===== src/rtl/btn_events_pkg.sv =====
// Shared definitions for the button event decoder.
//   state_e : decoder states (ARM, IDLE, PRESSED, LONG)
//   CNT_W   : width of the hold/repeat tick counter
//   sat_inc : counter increment that sticks at all-ones instead of wrapping
package btn_events_pkg;

    localparam int CNT_W = 16;

    typedef enum logic [1:0] {
        ARM     = 2'd0,
        IDLE    = 2'd1,
        PRESSED = 2'd2,
        LONG    = 2'd3
    } state_e;

    function automatic logic [CNT_W-1:0] sat_inc(input logic [CNT_W-1:0] v);
        logic [CNT_W-1:0] r;
        if (v == {CNT_W{1'b1}}) begin
            r = v;
        end else begin
            r = v + {{(CNT_W-1){1'b0}}, 1'b1};
        end
        return r;
    endfunction

endpackage


===== src/rtl/btn_events_edge_det.sv =====
// Edge detector for the debounced button level.
// Ports:
//   clk, rst_n : clock and asynchronous active-low reset
//   d          : level to watch
//   rise, fall : combinational strobes comparing d against its registered copy
// The registered copy resets to 1 so a level that is already high when reset
// releases is never mistaken for a fresh press.
module edge_det (
    input  logic clk,
    input  logic rst_n,
    input  logic d,
    output logic rise,
    output logic fall
);

    logic btn_q;

    // One-cycle delayed copy of the input level
    always_ff @(posedge clk or negedge rst_n) begin
        if (!rst_n) begin
            btn_q <= 1'b1;
        end else begin
            btn_q <= d;
        end
    end

    assign rise = d & ~btn_q;
    assign fall = ~d & btn_q;

endmodule


===== src/rtl/btn_events.sv =====
// Button event decoder: turns a debounced button level into press, short-press,
// long-press and (optionally) auto-repeat pulses, timed in 1 ms tick units.
// Ports:
//   clk, rst_n   : system clock, asynchronous active-low reset
//   ce1ms        : one-clock 1 ms tick enable
//   btn_db       : debounced button level, high = pressed
//   press        : pulse on an accepted press edge
//   short_press  : pulse on release of a hold shorter than LONG_MS ticks
//   long_press   : pulse when a hold reaches LONG_MS ticks
//   repeat_tick  : auto-repeat pulse every REPEAT_MS ticks after a long press
//   held         : high while a hold is in progress
// Optional feature: define BTN_AUTOREPEAT_EN to enable repeat_tick; otherwise
// repeat_tick is constant 0 and the LONG state does not count.
// All outputs are registered; each pulse lags its causing sample by one clock.
module btn_events
    import btn_events_pkg::*;
#(
    parameter int LONG_MS   = 500,
    parameter int REPEAT_MS = 100
) (
    input  logic clk,
    input  logic rst_n,
    input  logic ce1ms,
    input  logic btn_db,
    output logic press,
    output logic short_press,
    output logic long_press,
    output logic repeat_tick,
    output logic held
);

    localparam logic [CNT_W-1:0] LONG_LAST = CNT_W'(LONG_MS - 1);
`ifdef BTN_AUTOREPEAT_EN
    localparam logic [CNT_W-1:0] REP_LAST  = CNT_W'(REPEAT_MS - 1);
`endif

    state_e           state_q;
    logic [CNT_W-1:0] cnt_q;
    logic             press_q;
    logic             short_q;
    logic             long_q;
    logic             rep_q;
    logic             held_q;
    logic             rise_s;
    logic             fall_s;

    edge_det u_edge_det (
        .clk  (clk),
        .rst_n(rst_n),
        .d    (btn_db),
        .rise (rise_s),
        .fall (fall_s)
    );

    // Decoder FSM, tick counter and registered event outputs.
    // In PRESSED and LONG the registered level is known to be 1, so the fall
    // strobe is exactly "btn_db low". Release is tested before the tick so a
    // release coinciding with the LONG_MS-th tick still yields a short press.
    always_ff @(posedge clk or negedge rst_n) begin
        if (!rst_n) begin
            state_q <= ARM;
            cnt_q   <= '0;
            press_q <= 1'b0;
            short_q <= 1'b0;
            long_q  <= 1'b0;
            rep_q   <= 1'b0;
            held_q  <= 1'b0;
        end else begin
            press_q <= 1'b0;
            short_q <= 1'b0;
            long_q  <= 1'b0;
            rep_q   <= 1'b0;
            case (state_q)
                ARM: begin
                    held_q <= 1'b0;
                    if (!btn_db) begin
                        state_q <= IDLE;
                    end else begin
                        state_q <= ARM;
                    end
                end
                IDLE: begin
                    if (rise_s) begin
                        state_q <= PRESSED;
                        cnt_q   <= '0;
                        press_q <= 1'b1;
                        held_q  <= 1'b1;
                    end else begin
                        state_q <= IDLE;
                        held_q  <= 1'b0;
                    end
                end
                PRESSED: begin
                    if (fall_s) begin
                        state_q <= IDLE;
                        short_q <= 1'b1;
                        held_q  <= 1'b0;
                    end else if (ce1ms) begin
                        held_q <= 1'b1;
                        if (cnt_q == LONG_LAST) begin
                            state_q <= LONG;
                            long_q  <= 1'b1;
                            cnt_q   <= '0;
                        end else begin
                            state_q <= PRESSED;
                            cnt_q   <= sat_inc(cnt_q);
                        end
                    end else begin
                        state_q <= PRESSED;
                        held_q  <= 1'b1;
                    end
                end
                LONG: begin
                    if (fall_s) begin
                        state_q <= IDLE;
                        held_q  <= 1'b0;
`ifdef BTN_AUTOREPEAT_EN
                    end else if (ce1ms) begin
                        state_q <= LONG;
                        held_q  <= 1'b1;
                        if (cnt_q == REP_LAST) begin
                            rep_q <= 1'b1;
                            cnt_q <= '0;
                        end else begin
                            cnt_q <= sat_inc(cnt_q);
                        end
`endif
                    end else begin
                        state_q <= LONG;
                        held_q  <= 1'b1;
                    end
                end
                default: begin
                    state_q <= ARM;
                    held_q  <= 1'b0;
                end
            endcase
        end
    end

    assign press       = press_q;
    assign short_press = short_q;
    assign long_press  = long_q;
    assign held        = held_q;
`ifdef BTN_AUTOREPEAT_EN
    assign repeat_tick = rep_q;
`else
    assign repeat_tick = 1'b0;
`endif

endmodule


===== config.mk =====
export PLATFORM = ihp-sg13g2
export DESIGN_NAME = btn_events
export DESIGN_NICKNAME = d
export VERILOG_FILES = /design/src/rtl/btn_events_pkg.sv /design/src/rtl/btn_events_edge_det.sv /design/src/rtl/btn_events.sv
export SDC_FILE = /design/constraint.sdc
export NUM_CORES = 1
export LEC_CHECK = 0
export BUFFER_PORTS_ARGS = -buffer_cell sg13g2_buf_2
export CAP_MARGIN = 20
export CORE_MARGIN = 22
export CORE_UTILIZATION = 30
export CTS_BUF_LIST = sg13g2_buf_16
export CTS_CLUSTER_SIZE = 4
export DETAILED_ROUTE_END_ITERATION = 8
export RECOVER_POWER = 100
export SETUP_SLACK_MARGIN = 0.05
export SYNTH_ARGS = -nofsm -noshare
export SYNTH_HDL_FRONTEND = slang
export SYNTH_SLANG_ARGS = --single-unit

===== constraint.sdc =====
create_clock -name clk -period 1.42 [get_ports clk]
set_input_delay 0.142 -clock clk [delete_from_list [all_inputs] [get_ports clk]]
set_output_delay 0.142 -clock clk [all_outputs]
set_load 0.01 [all_outputs]

===== ihp-sg13g2_excerpts/config.mk =====
# From ihp-sg13g2/config.mk (excerpt)
# A value set with ?= is a default, which the design's own settings replace.
export DONT_USE_CELLS += \
sg13g2_lgcp_1 \
sg13g2_sighold \
sg13g2_slgcp_1 \
sg13g2_dfrbp_2
export CORE_MARGIN ?= 17.5
export PLACE_DENSITY ?= 0.65
export MIN_ROUTING_LAYER    ?= Metal2
export MAX_ROUTING_LAYER    ?= Metal5

===== ihp-sg13g2_excerpts/tech.lef =====
# From ihp-sg13g2/lef/sg13g2_tech.lef (excerpt)
LAYER Metal1
  TYPE ROUTING ;
  DIRECTION HORIZONTAL ;
  PITCH 0.42 ;
  WIDTH 0.16 ;
END Metal1
LAYER Metal2
  TYPE ROUTING ;
  DIRECTION VERTICAL ;
  PITCH 0.48 ;
  WIDTH 0.20 ;
END Metal2
LAYER Metal3
  TYPE ROUTING ;
  DIRECTION HORIZONTAL ;
  PITCH 0.42 ;
  WIDTH 0.20 ;
END Metal3
LAYER Metal4
  TYPE ROUTING ;
  DIRECTION VERTICAL ;
  PITCH 0.48 ;
  WIDTH 0.20 ;
END Metal4
LAYER Metal5
  TYPE ROUTING ;
  DIRECTION HORIZONTAL ;
  PITCH 0.42 ;
  WIDTH 0.20 ;
END Metal5
# From ihp-sg13g2/lef/sg13g2_stdcell.lef (excerpt)
SITE CoreSite
  CLASS CORE ;
  SIZE 0.48 BY 3.78 ;
END CoreSite

===== ihp-sg13g2_excerpts/setRC.tcl =====
# From ihp-sg13g2/setRC.tcl (excerpt)
# Resistance in kohm and capacitance in pF, per um of wire. Final timing uses extracted values instead.
set_layer_rc -layer Metal2 -resistance 2.53519E-03 -capacitance 1.69121E-04
set_layer_rc -layer Metal3 -resistance 1.54329E-03 -capacitance 1.82832E-04
set_layer_rc -layer Metal4 -resistance 6.31424E-04 -capacitance 1.66454E-04
set_layer_rc -layer Metal5 -resistance 6.84051E-04 -capacitance 8.57431E-05
set_wire_rc -signal -resistance 2.07259E-03 -capacitance 1.73072E-04
set_wire_rc -clock -resistance 2.48603E-03 -capacitance 1.44812E-04

===== ihp-sg13g2_excerpts/cells.lib =====
/* Excerpt of the cell library that the flow read, with its values unchanged. It holds, for a
   selection of cell families, the type with the most instances after synthesis of the first run. It
   also covers part of the worst setup path after synthesis of the first run. Some of that path's
   arcs have their delay table, with only the index points near the path's slews and loads.
   Everything else is left out. */
/* ihp-sg13g2/lib/sg13g2_stdcell_typ_1p20V_25C.lib */
library (sg13g2_stdcell_typ_1p20V_25C) {
  delay_model : table_lookup;
  capacitive_load_unit (1,pf);
  leakage_power_unit : "1pW";
  time_unit : "1ns";
  voltage_unit : "1V";
  nom_temperature : 25;
  nom_voltage : 1.2;
  operating_conditions (sg13g2_stdcell_typ_1p20V_25C) {
    process : 1;
    temperature : 25;
    voltage : 1.2;
  }
  lu_table_template (TIMING_DELAY_7x7ds1) {
    variable_1 : input_net_transition;
    variable_2 : total_output_net_capacitance;
  }
  cell (sg13g2_a21oi_2) {
    area : 14.5152;
    pin (Y) {
      direction : "output";
      function : "!((A1*A2)+B1)";
      timing () {
        related_pin : "A2";
        timing_sense : negative_unate;
        timing_type : combinational;
        cell_rise (TIMING_DELAY_7x7ds1) {
          index_1 ("0.0186, 0.0966");
          index_2 ("0.001, 0.0468");
          values ( \
            "0.0509954, 0.185723", \
            "0.0785486, 0.218856" \
          );
        }
      }
    }
    pin (A1) {
      direction : "input";
      capacitance : 0.00581304;
    }
    pin (A2) {
      direction : "input";
      capacitance : 0.00608028;
    }
    pin (B1) {
      direction : "input";
      capacitance : 0.00564011;
    }
  }
  cell (sg13g2_buf_8) {
    area : 23.5872;
    pin (X) {
      direction : "output";
      function : "A";
      timing () {
        related_pin : "A";
        timing_sense : positive_unate;
        timing_type : combinational;
        cell_rise (TIMING_DELAY_7x7ds1) {
          index_1 ("0.0186, 0.0966, 0.174, 0.3294");
          index_2 ("0.001, 0.1872");
          values ( \
            "0.0558704, 0.128711", \
            "0.0936785, 0.167695", \
            "0.118276, 0.194256", \
            "0.153844, 0.234287" \
          );
        }
      }
    }
    pin (A) {
      direction : "input";
      capacitance : 0.00856578;
    }
  }
  cell (sg13g2_dfrbpq_1) {
    area : 48.9888;
    cell_leakage_power : 510.516;
    pin (Q) {
      direction : "output";
      function : "IQ";
      timing () {
        related_pin : "CLK";
        timing_sense : non_unate;
        timing_type : rising_edge;
        cell_rise (TIMING_DELAY_7x7ds1) {
          index_1 ("0.0186, 0.0966");
          index_2 ("0.001, 0.0234");
          values ( \
            "0.156312, 0.221556", \
            "0.193883, 0.259702" \
          );
        }
      }
    }
    pin (CLK) {
      direction : "input";
      capacitance : 0.00276968;
    }
    pin (D) {
      direction : "input";
      capacitance : 0.00141962;
    }
    pin (RESET_B) {
      direction : "input";
      capacitance : 0.00508666;
    }
    ff (IQ,IQN) {
      clear : "RESET_B'";
      clocked_on : "CLK";
      next_state : "D";
    }
  }
  cell (sg13g2_nand4_1) {
    area : 10.8864;
    cell_leakage_power : 91.5718;
    pin (Y) {
      direction : "output";
      function : "!(A*B*C*D)";
      timing () {
        related_pin : "B";
        timing_sense : negative_unate;
        timing_type : combinational;
        cell_fall (TIMING_DELAY_7x7ds1) {
          index_1 ("0.0186, 0.0966, 0.174");
          index_2 ("0.001, 0.0234");
          values ( \
            "0.0712232, 0.249198", \
            "0.0971045, 0.281225", \
            "0.115536, 0.311595" \
          );
        }
      }
    }
    pin (A) {
      direction : "input";
      capacitance : 0.00287103;
    }
    pin (B) {
      direction : "input";
      capacitance : 0.00301034;
    }
    pin (C) {
      direction : "input";
      capacitance : 0.00302907;
    }
    pin (D) {
      direction : "input";
      capacitance : 0.00299934;
    }
  }
  cell (sg13g2_nor2_1) {
    area : 7.2576;
    cell_leakage_power : 82.9235;
    pin (Y) {
      direction : "output";
      function : "!(A+B)";
    }
    pin (A) {
      direction : "input";
      capacitance : 0.00304068;
    }
    pin (B) {
      direction : "input";
      capacitance : 0.00291906;
    }
  }
  cell (sg13g2_o21ai_1) {
    area : 9.072;
    cell_leakage_power : 126.64;
    pin (Y) {
      direction : "output";
      function : "!((A1+A2)*B1)";
      timing () {
        related_pin : "A1";
        timing_sense : negative_unate;
        timing_type : combinational;
        cell_fall (TIMING_DELAY_7x7ds1) {
          index_1 ("0.0186, 0.0966, 0.174");
          index_2 ("0.001, 0.0234");
          values ( \
            "0.0463427, 0.141384", \
            "0.0732122, 0.176555", \
            "0.089886, 0.206298" \
          );
        }
      }
    }
    pin (A1) {
      direction : "input";
      capacitance : 0.00337155;
    }
    pin (A2) {
      direction : "input";
      capacitance : 0.0033406;
    }
    pin (B1) {
      direction : "input";
      capacitance : 0.00320963;
    }
  }
  cell (sg13g2_or4_2) {
    area : 16.3296;
    pin (X) {
      direction : "output";
      function : "(A+B+C+D)";
      timing () {
        related_pin : "A";
        timing_sense : positive_unate;
        timing_type : combinational;
        cell_fall (TIMING_DELAY_7x7ds1) {
          index_1 ("0.174, 0.3294, 0.6408");
          index_2 ("0.001, 0.0468");
          values ( \
            "0.277402, 0.382876", \
            "0.308257, 0.41523", \
            "0.353279, 0.464788" \
          );
        }
      }
    }
    pin (A) {
      direction : "input";
      capacitance : 0.00256792;
    }
    pin (B) {
      direction : "input";
      capacitance : 0.00249513;
    }
    pin (C) {
      direction : "input";
      capacitance : 0.0024635;
    }
    pin (D) {
      direction : "input";
      capacitance : 0.00237806;
    }
  }
}

# The excerpt's cells in the synthesized netlist of the first run
# synth_cell_usage
lib_cell,count,area_um2
o21ai_1,24,217.7
dfrbpq_1,22,1077.8
nand4_1,8,87.1
nor2_1,8,58.1
buf_8,2,47.2
or4_2,2,32.7
a21oi_2,1,14.5
types not in the excerpt (23),70,694.8
total,137,2229.8

# Cell delays on the worst setup path before layout of the first run
# OpenSTA, ideal clock, no wires.
# synth_launch
path_kind,reg-to-reg
launch_clk_at_ns,0.0000
# synth_path_arcs
lib_cell,pins,edge_in_out,input_slew_ns,load_cap_pF,arc_delay_ns,out_arrival_ns
dfrbpq_1,CLK -> Q,rise -> rise,0.0000,0.0223,0.2093,0.2093
nand4_1,B -> Y,rise -> fall,0.0989,0.0167,0.2267,0.4360
or4_2,A -> X,fall -> fall,0.2169,0.0060,0.2975,0.7334
a21oi_2,A2 -> Y,fall -> rise,0.0579,0.0332,0.1615,0.8949
buf_8,A -> X,rise -> rise,0.1624,0.0337,0.1278,1.0228
o21ai_1,A1 -> Y,rise -> fall,0.0366,0.0031,0.0617,1.0845
o21ai_1,B1 -> Y,fall -> rise,0.0415,0.0014,0.0347,1.1192
# synth_path_end
arrival_time_ns,1.1192
required_time_ns,1.2900
path_slack_ns,0.1707

==> impl_metrics.tcl, run 1 <==
set metrics [dict create \
    rows 22 \
    syn_inst 137 \
    io_pins 9 \
    crit_type "reg2reg" \
    die_area_um2 17000 \
    detail_route.wl_per_cell_um 24.7 \
    fp.dieW_um 130 \
    r2r_slack_ns 0.1 \
    clk_path_buf_depth 2 \
    fillers 479 \
    track_usage_pct 3.39 \
    drive_gt1_share_pct 8.07 \
    grt_max_degree 9 \
    overflow 0 \
    area_delta_synth_final_pct 14.5 \
    drt_wl_total_mm 3.97 \
    drt.antenna.violating_nets 0 \
    ys_types 30 \
    drt-initial-drc-count 65 \
    period_needed_ns 1.32 \
    grt_first_pass_wirelength_mm 6.54 \
    path_clk_slew_ns 0.02 \
    core_area_um2 7150 \
    rr_worst_depth 6 \
    cts_tree "built" \
    tapCellCount 0 \
    fin_cells 161 \
    num_vias 1117 \
    clock_skew_ns 0.00344 \
    grt_pass1_vias 1089 \
    worstMarginPinSlew_ns 0.257 \
    cts_root_buffer "buf_16" \
    cap_violations 0 \
    htree_levels 2 \
    hold_viol 0 \
    die-height_um 130 \
    final.period_utilization_pct 93.2 \
    hp-class "in2reg" \
    dpl.hpwl_mm 2.94 \
    rsz0062_at_grt "true" \
    n_antenna_cell 0 \
    yosysSeqAreaShare_pct 48.3 \
    hold_path_depth 2 \
    via_per_inst 6.94 \
    reg2reg_from "cnt_q[6]" \
    worstPathRequired_ns 1.43 \
    outcome "finished, final reports clean" \
    cts_num_sinks 22 \
    critPathMostFrequentCell "a21oi_1" \
    postLayoutSetupSlackWorst_ns 0.0962 \
    initial_core_util_pct 31.2 \
    gp_congestion 0.471 \
    cts_buffers 5 \
    crit_slowest_cell "a21oi_1" \
    p_per_area_nw_per_um2 686 \
    hold_start "btn_db" \
    synth-seq-cells 22 \
    worst_ep_arrival_time_ns 1.33 \
    worst_setup_path_start_kind "register" \
    port_buffers 7 \
    ys_warn_count 1 \
    synth.net_count 141 \
    min_to "u_edge_det.btn_q" \
    setup_viol 0 \
    end_kind "register" \
    cellLeakagePower_nw 296 \
    hold_ws_ns 0.200 \
    path_max_fanout 6 \
    rr_endpoint "cnt_q[8]" \
    drt_pass1_iterations 4 \
    crit_chain "nand4_1 -> buf_1 -> nor2_1 -> a21oi_1 -> a21oi_1 -> o21ai_1" \
    finalSetupTns_ns 0 \
    final_util_pct 35.7 \
    max_stage_delay_ns 0.23 \
    fmax_ghz 0.755 \
    clk_latency_ns 0.14 \
    place_ws_ns 0.117 \
    dp.cells 152 \
    slew_headroom_pct 89.8 \
    final_nets 165 \
    antenna_found_initial 0 \
    syn_area_um2 2230 \
    drv_fanout 0 \
    worst_ir_drop_vdd_uv 5170 \
    drc 0 \
    final-max-slew-violation-count 0 \
    synth_area_per_cell_um2 16.3 \
]
[sequential cells by signal, indices dropped and copies added, names as in the netlist]
register and cells:
cnt_q 16, held 1, long_press 1, press 1, short_press 1, state_q 1
u_edge_det.btn_q 1
[worst max path at each step]
stage                  start  slack [ns]  depth (start not counted)        end
detailed placement  cnt_q[6]        0.12                          6  cnt_q[11]
floorplan           cnt_q[4]        0.17                          6   cnt_q[1]
global placement    cnt_q[0]        0.17                          6   cnt_q[0]
CTS                 cnt_q[6]         0.1                          6  cnt_q[10]
finish              cnt_q[6]         0.1                          6   cnt_q[8]
global route        cnt_q[0]        0.01                          7  cnt_q[10]
[Yosys cell counts, drive strengths merged]
library cell / n / area [µm²]
nand3b: 2 / 25.4
buf: 7 / 99.8
o21ai: 24 / 218
tielo: 1 / 7.26
a22oi: 2 / 21.7
nor3: 5 / 45.4
a21o: 5 / 63.5
nor4: 3 / 32.7
nor2: 8 / 58.1
nand2: 7 / 50.8
and2: 4 / 36.3
or3: 1 / 14.5
inv: 5 / 27.2
or4: 4 / 61.7
a21oi: 7 / 68.9
nor2b: 2 / 18.1
nand2b: 5 / 45.4
a221oi: 2 / 29.0
or2: 3 / 29.0
and4: 2 / 29.0
and3: 3 / 38.1
dfrbpq: 22 / 1080
nand3: 5 / 45.4
nand4: 8 / 87.1
[worst max-delay path, delay by kind of cell (launching register included)]
kind / cells / cell delay (ns)
compound gates: 3 / 0.42
buf+inv: 1 / 0.15
flops: 1 / 0.22
simple gates: 2 / 0.39
[per-layer routing]
metal / vias up / global-route usage [%] / share of wire (%) / wire (µm)
Metal3: 41 / 4.76 / 41 / 1650
Metal4: 0 / 0.135 / 5.1 / 203
Metal5: - / 0 / 0 / 0
Metal2: 510 / 9.27 / 53 / 2120
Metal1: 566 / - / - / -
[cell families (layout without fill, tap and decap cells)]
group	after synthesis	count (layout)	share of synthesized area, %
flops	22	22	48.3
other cells	1	1	0.325
compound gates	40	40	18.0
buf+inv	12	36	5.70
simple gates	62	62	27.7
[area by class of cell]
| type | count | area, µm² | share of cell area, % |
|---|---|---|---|
| clock buffers | 5 | 227 | 8.88 |
| repair buffers | 24 | 178 | 6.97 |
| clock inverters | 2 | 10.9 | 0.426 |
| tie cells | 1 | 7.26 | 0.284 |
| multi-input cells | 102 | 1030 | 40.2 |
| inverters | 5 | 27.2 | 1.07 |
| flip-flops and latches | 22 | 1080 | 42.2 |
[cell usage in the layout (no fill, tap or decap), types with 6 or more instances in the layout]
cell      instances
inv_1             7
nor2_1            8
nand2_1           7
buf_1            22
a21oi_1           6
o21ai_1          24
nand4_1           8
dfrbpq_1         22
[metrics by stage]
step	power [mW]	instance area, µm²
3_3_place_gp	1.03	2310
4_1_cts	1.76	2540
2_1_floorplan	0.994	2230
5_1_grt	1.81	2550
6_report	1.75	2550
3_5_place_dp	1.04	2310
[timing repair]
| item | CTS | global route |
|---|---|---|
| endpoints found under the setup margin | 0 | 11 |
| resized for setup | 0 | 2 |
| hold endpoints to repair | 0 | 0 |
| hold buffers | 0 | 0 |
| setup buffers | 0 | 2 |
[power by group]
group	internal [mW]	switching, mW
logic	0.0449	0.0817
registers	0.882	0.0233
clock network	0.517	0.202
No activity file was read; power rests on OpenSTA's default activity.
==> run 2, diff against run 1 <==
--- a/config.mk
+++ b/config.mk
@@ -5,6 +5,7 @@
 export SDC_FILE = /design/constraint.sdc
 export NUM_CORES = 1
 export LEC_CHECK = 0
+export ABC_AREA = 1
 export BUFFER_PORTS_ARGS = -buffer_cell sg13g2_buf_2
 export CAP_MARGIN = 20
 export CORE_MARGIN = 22
==> constraint.sdc (replaced) <==
create_clock -name clk -period 1.5 [get_ports clk]
set_input_delay 0.15 -clock clk [delete_from_list [all_inputs] [get_ports clk]]
set_output_delay 0.15 -clock clk [all_outputs]
set_load 0.01 [all_outputs]
==> run 2 against run 1 <==
Against the previous run: utilization grew 1.1 points; die area shrank 0.27%; cell count rose by 15%; worst setup slack got worse by 0.011 ns; count of clock-buffer cells in the layout unchanged; worst hold slack got worse by 0.00076 ns; combinational power up 64%; power up 0.88%; synthesized cell count rose by 16%; critical path type unchanged; largest power group unchanged; highest routed layer unchanged.
==> impl_metrics.tcl, run 2 <==
set metrics [dict create \
    port_buffers 7 \
    rr_worst_depth 10 \
    cts_tree "built" \
    syn_area_um2 2220 \
    gp_congestion 0.480 \
    via_per_inst 5.72 \
    num_vias 1059 \
    core_area_um2 7150 \
    grt_pass1_vias 1074 \
    cap_violations 0 \
    die-height_um 130 \
    worstPathRequired_ns 1.51 \
    hold_ws_ns 0.200 \
    cts_buffers 5 \
    fp.dieW_um 130 \
    cts_num_sinks 22 \
    crit_start "cnt_q[1]" \
    largest_reg_flops 16 \
    final_cell_mix "37 x nand2_1, 21 x inv_1, 21 x nor2_1" \
    final_nets 189 \
    area_delta_synth_final_pct 18.5 \
    htree_levels 2 \
    drc 0 \
    crit_chain "nand2_2 -> nor3_2 -> nand4_1 -> nor4_2 -> nand4_1 -> nand2_2 -> nand2_2 -> buf_4 -> nand2_1 -> nand2_1" \
    synth.net_count 163 \
    detail_route.wl_per_cell_um 19.4 \
    ys_types 22 \
    placed_area_um2 2290 \
    slew_headroom_pct 90.8 \
    max_stage_delay_ns 0.19 \
    crit_type "reg2reg" \
    n_antenna_cell 0 \
    path_max_fanout 7 \
    die_area_um2 16900 \
    worst_ir_drop_vdd_uv 8330 \
    rsz0062_at_grt "true" \
    hold_viol 0 \
    worstMarginPinSlew_ns 0.231 \
    power_mw 1.77 \
    yosysSeqAreaShare_pct 48.5 \
    clock_skew_ns 0.00169 \
    critPathMostFrequentCell "nand2_2" \
    r2r_slack_ns 0.09 \
    end_kind "register" \
    reg2reg_from "cnt_q[1]" \
    mostFrequentLayoutCell "nand2_1" \
    synth-seq-cells 22 \
    synth_area_per_cell_um2 14.0 \
    synth_top_area_share_pct 48.5 \
    hp-class "in2reg" \
    clk_latency_ns 0.13 \
    period_needed_ns 1.41 \
    io_pins 9 \
    ys_warn_count 1 \
    clk_path_buf_depth 2 \
    synthTopCellsByCount "39 x nand2_1, 22 x dfrbpq_1, 22 x nor2_1" \
    setup_viol 0 \
    worst_ep_arrival_time_ns 1.43 \
    rows 22 \
    drt-initial-drc-count 66 \
    crit_cells 10 \
    synth_area_leader_cell "dfrbpq_1" \
    path_clk_slew_ns 0.02 \
    p_per_area_nw_per_um2 671 \
    cellLeakagePower_nw 293 \
    cts_root_buffer "buf_16" \
    outcome "finished, final reports clean" \
    final.period_utilization_pct 94.3 \
    drt_pass1_iterations 4 \
    antenna_found_initial 0 \
    endpoint "cnt_q[0]" \
    rr_endpoint "cnt_q[0]" \
    crit_family "simple AND/OR/NAND/NOR gates" \
    syn_inst 159 \
    dp.cells 171 \
    dpl.hpwl_mm 2.59 \
    drt.antenna.violating_nets 0 \
    cp_num_buf_inv 1 \
    initial_core_util_pct 31.1 \
    tapCellCount 0 \
    synth_flop_cell "dfrbpq_1" \
    drive_gt1_share_pct 14.1 \
    final-max-slew-violation-count 0 \
    yosysMostFrequentCell "nand2_1" \
    grt_first_pass_wirelength_mm 5.88 \
    fmax_ghz 0.707 \
    track_usage_pct 3.01 \
    worst_setup_path_start_kind "register" \
    synth.area.top_cells "dfrbpq_1 49%, nand2_1 13%, nand3_1 7.4%" \
    overflow 0 \
    regMostFlops "cnt_q" \
    design_area_um2 2630 \
    drt_wl_total_mm 3.60 \
    drv_fanout 0 \
    grt_max_degree 9 \
    crit_slowest_cell "dfrbpq_2" \
    ctsHoldBuffers 0 \
    final_util_pct 36.8 \
    fin_cells 185 \
]
[run 2: timing repair]
| action | CTS | global route |
|---|---|---|
| resized for setup | 1 | 14 |
| setup endpoints to repair | 12 | 12 |
| pin swaps | 3 | 6 |
| setup buffers | 2 | 5 |
[run 2: worst register-to-register path, stage by stage (launching register included)]
cell and delay [ns]:
dfrbpq_2 0.19, nand2_2 0.09, nor3_2 0.11, nand4_1 0.19, nor4_2 0.18, nand4_1 0.15
nand2_2 0.11, nand2_2 0.08, buf_4 0.10, nand2_1 0.04, nand2_1 0.05
[run 2: worst min-delay path by stage]
stage                     depth (start not counted)  startpoint                to  slack [ns]
final                                             2      btn_db  u_edge_det.btn_q        0.20
after floorplan                                   1      btn_db  u_edge_det.btn_q        0.21
after CTS                                         2      btn_db  u_edge_det.btn_q        0.16
after global placement                            2      btn_db  u_edge_det.btn_q        0.30
after detailed placement                          2      btn_db  u_edge_det.btn_q        0.30
after global routing                              2      btn_db  u_edge_det.btn_q        0.22
[run 2: metrics by stage]
stage	worst slack [ns]	TNS [ns]
2_1_floorplan	0.151	0
6_report	0.0852	0
3_5_place_dp	0.00901	0
3_3_place_gp	0.111	0
5_1_grt	-0.0273	-0.238
4_1_cts	0.0755	0
[run 2: layer usage]
layer	vias to the layer above	track usage, %	wire length [µm]
Metal4	0	0.136	89
Metal1	579	-	-
Metal5	-	0	0
Metal2	467	6.70	1830
Metal3	13	5.35	1680
[run 2: power by group]
part / internal [mW] / switching, mW
Combinational: 0.0782 / 0.129
Clock: 0.489 / 0.182
Sequential: 0.868 / 0.0207
Total: 1.43 / 0.332
[run 2: area by class of cell]
class,count,area [µm²]
clock inverter,2,10.9
inverter,20,111
sequential,22,1090
multi-input combinational,111,963
fill,470,4510
clock buffer,5,227
tie,1,7.26
timing repair buffer,24,225
[run 2: logic make-up (layout without fill, tap and decap cells)]
family	Yosys count	after routing	synth area share, %
AND/OR/NAND/NOR	103	103	38.8
flip-flops	22	22	48.5
buffers and inverters	25	51	8.25
AO/OA/AOI/OAI	5	5	2.12
XOR/XNOR	3	3	1.96
other	1	1	0.327
==> run 3, diff against run 2 <==
--- a/config.mk
+++ b/config.mk
@@ -13,6 +13,7 @@
 export CTS_BUF_LIST = sg13g2_buf_16
 export CTS_CLUSTER_SIZE = 4
 export DETAILED_ROUTE_END_ITERATION = 8
+export PLACE_DENSITY = 0.55
 export RECOVER_POWER = 100
 export SETUP_SLACK_MARGIN = 0.05
 export SYNTH_ARGS = -nofsm -noshare
==> run 3 against run 2 <==
Against the previous run: cell count unchanged; largest cell class unchanged; first-iteration DRC count down 18%; register-to-register slack better by 0.04 ns; sequential power about the same; critical endpoint is now cnt_q[9]; power down 0.16%; count of clock-buffer cells in the layout unchanged; clock power about the same.
==> impl_metrics.tcl, run 3 (synthesis results as in run 2) <==
set metrics [dict create \
    final_cell_mix "33 x nand2_1, 21 x nor2_1, 20 x inv_1" \
    p_sw_mw 0.330 \
    regMostFlops "cnt_q" \
    hold_viol 0 \
    switching_share_pct 18.7 \
    grt_pass1_vias 1052 \
    placed_area_um2 2280 \
    seq_area_um2 1090 \
    max_stage_delay_ns 0.20 \
    slew_headroom_pct 86.6 \
    outcome "finished, final reports clean" \
    via_per_inst 5.67 \
    p_int_mw 1.43 \
    cap_violations 0 \
    worst_ir_drop_vdd_uv 4590 \
    num_vias 1049 \
    track_usage_pct 3.27 \
    postLayoutSetupSlackWorst_ns 0.121 \
    detail_route.wl_per_cell_um 20.5 \
    p_clk_share_pct 37.9 \
    cp_num_buf_inv 1 \
    hold_start "btn_db" \
    initial_core_util_pct 31.1 \
    rr_worst_depth 10 \
    final-max-slew-violation-count 0 \
    n_antenna_cell 0 \
    cts_num_sinks 22 \
    mostFrequentLayoutCell "nand2_1" \
    cts_root_buffer "buf_16" \
    clock_skew_ns 0.00129 \
    overflow 0 \
    period_needed_ns 1.38 \
    fillers 481 \
    io_pins 9 \
    drt.antenna.violating_nets 0 \
    cellLeakagePower_nw 288 \
    combPwrFrac_pct 11.8 \
    rsz0062_at_grt "true" \
    crit_type "reg2reg" \
    rr_endpoint "cnt_q[9]" \
    final.period_utilization_pct 92.0 \
    crit_slowest_cell "dfrbpq_2" \
    seqPwrFrac_pct 50.4 \
    htree_levels 2 \
    final_nets 189 \
    cts_tree "built" \
    die_area_um2 16900 \
    die-height_um 130 \
    path_clk_slew_ns 0.02 \
    core_area_um2 7150 \
    grt_first_pass_wirelength_mm 6.31 \
    power_mw 1.76 \
    worstMarginPinSlew_ns 0.335 \
    end_kind "register" \
    r2r_slack_ns 0.12 \
    fmax_ghz 0.725 \
    setup_viol 0 \
    fp.dieW_um 130 \
    cts_buffers 5 \
    worstPathRequired_ns 1.51 \
    hp-class "in2reg" \
    design_area_um2 2650 \
    reg2reg_from "cnt_q[6]" \
    path_max_fanout 6 \
    dpl.hpwl_mm 2.89 \
    hold_ws_ns 0.190 \
    critPathMostFrequentCell "nand2_2" \
    crit_chain "nand2_2 -> nor2_2 -> nand4_1 -> nor4_2 -> nand4_1 -> nand2_2 -> nand2_2 -> buf_4 -> nand2_1 -> nand2_1" \
    hold_path_depth 2 \
    crit_family "simple AND/OR/NAND/NOR gates" \
    min_to "u_edge_det.btn_q" \
    worst_ep_arrival_time_ns 1.39 \
    place_ws_ns -0.0175 \
    clk_latency_ns 0.13 \
    drive_gt1_share_pct 17.3 \
    worst_setup_path_start_kind "register" \
    port_buffers 7 \
    drt-initial-drc-count 54 \
    drt_pass1_iterations 4 \
    drc 0 \
    area_delta_synth_final_pct 19.4 \
    final_util_pct 37.1 \
    gp_congestion 0.488 \
    drv_fanout 0 \
    rows 22 \
    grt_max_degree 9 \
    tapCellCount 0 \
    largest_reg_flops 16 \
    multiInputGateArea_um2 978 \
    clk_path_buf_depth 2 \
    p_per_area_nw_per_um2 665 \
    drt_wl_total_mm 3.80 \
    antenna_found_initial 0 \
]
==> run 3: cell count changes in the layout (fill, tap and decap cells not counted) <==
cell,delta
dfrbpq_1,-2
nand2_2,+4
dfrbpq_2,+2
nand2_1,-4
buf_1,+1
inv_2,+1
inv_1,-1
buf_2,-1
==> run 3: per-stage QoR <==
step | instances | setup TNS, ns
after floorplan | 159 | 0
after global placement | 171 | 0
after detailed placement | 171 | -0.0175
after CTS | 181 | 0
after global routing | 185 | -0.0167
final | 185 | 0
==> run 3: metal layers <==
metal	wire (µm)	up-vias	GRT usage [%]
Metal1	-	577	-
Metal2	2040	463	8.19
Metal3	1710	9	5.25
Metal4	46	0	0
Metal5	0	-	0
==> run 3: how the worst max path moves through the flow <==
stage	startpoint	end	slack, ns	cells after the start
floorplan	cnt_q[0]	cnt_q[10]	0.15	10
global placement	cnt_q[6]	cnt_q[8]	0.13	9
detailed placement	cnt_q[4]	cnt_q[8]	-0.02	9
CTS	cnt_q[2]	cnt_q[8]	0.04	9
global route	cnt_q[6]	cnt_q[4]	-0.008	10
finish	cnt_q[6]	cnt_q[9]	0.12	10
==> run 3: cell type report <==
cell class                 instances  share of cell area, %
multi-input combinational        111                   36.9
clock buffer                       5                   8.56
clock inverter                     2                  0.411
tie                                1                  0.274
timing repair buffer              24                   8.42
inverter                          20                   4.24
sequential                        22                   41.2
==> run 3: timing repair <==
action	CTS	global route
resized for setup	7	20
pin swaps	5	6
setup endpoints to repair	14	16
setup buffers	3	4
cloned	0	0
hold buffers	0	0
==> run 3: worst register-to-register path: stages (launching register included) <==
cell      delay, ns
dfrbpq_2       0.20
nand2_2        0.07
nor2_2         0.07
nand4_1        0.19
nor4_2         0.16
nand4_1        0.19
nand2_2        0.13
nand2_2        0.07
buf_4          0.10
nand2_1        0.04
nand2_1        0.05
==> run 3: power groups by stage <==
stage,Clock [mW],Sequential [mW],Combinational [mW]
6_report,0.668,0.889,0.207
5_1_grt,0.705,0.895,0.230
3_3_place_gp,0,0.890,0.181
2_1_floorplan,0,0.891,0.131
3_5_place_dp,0,0.892,0.186
4_1_cts,0.680,0.886,0.194
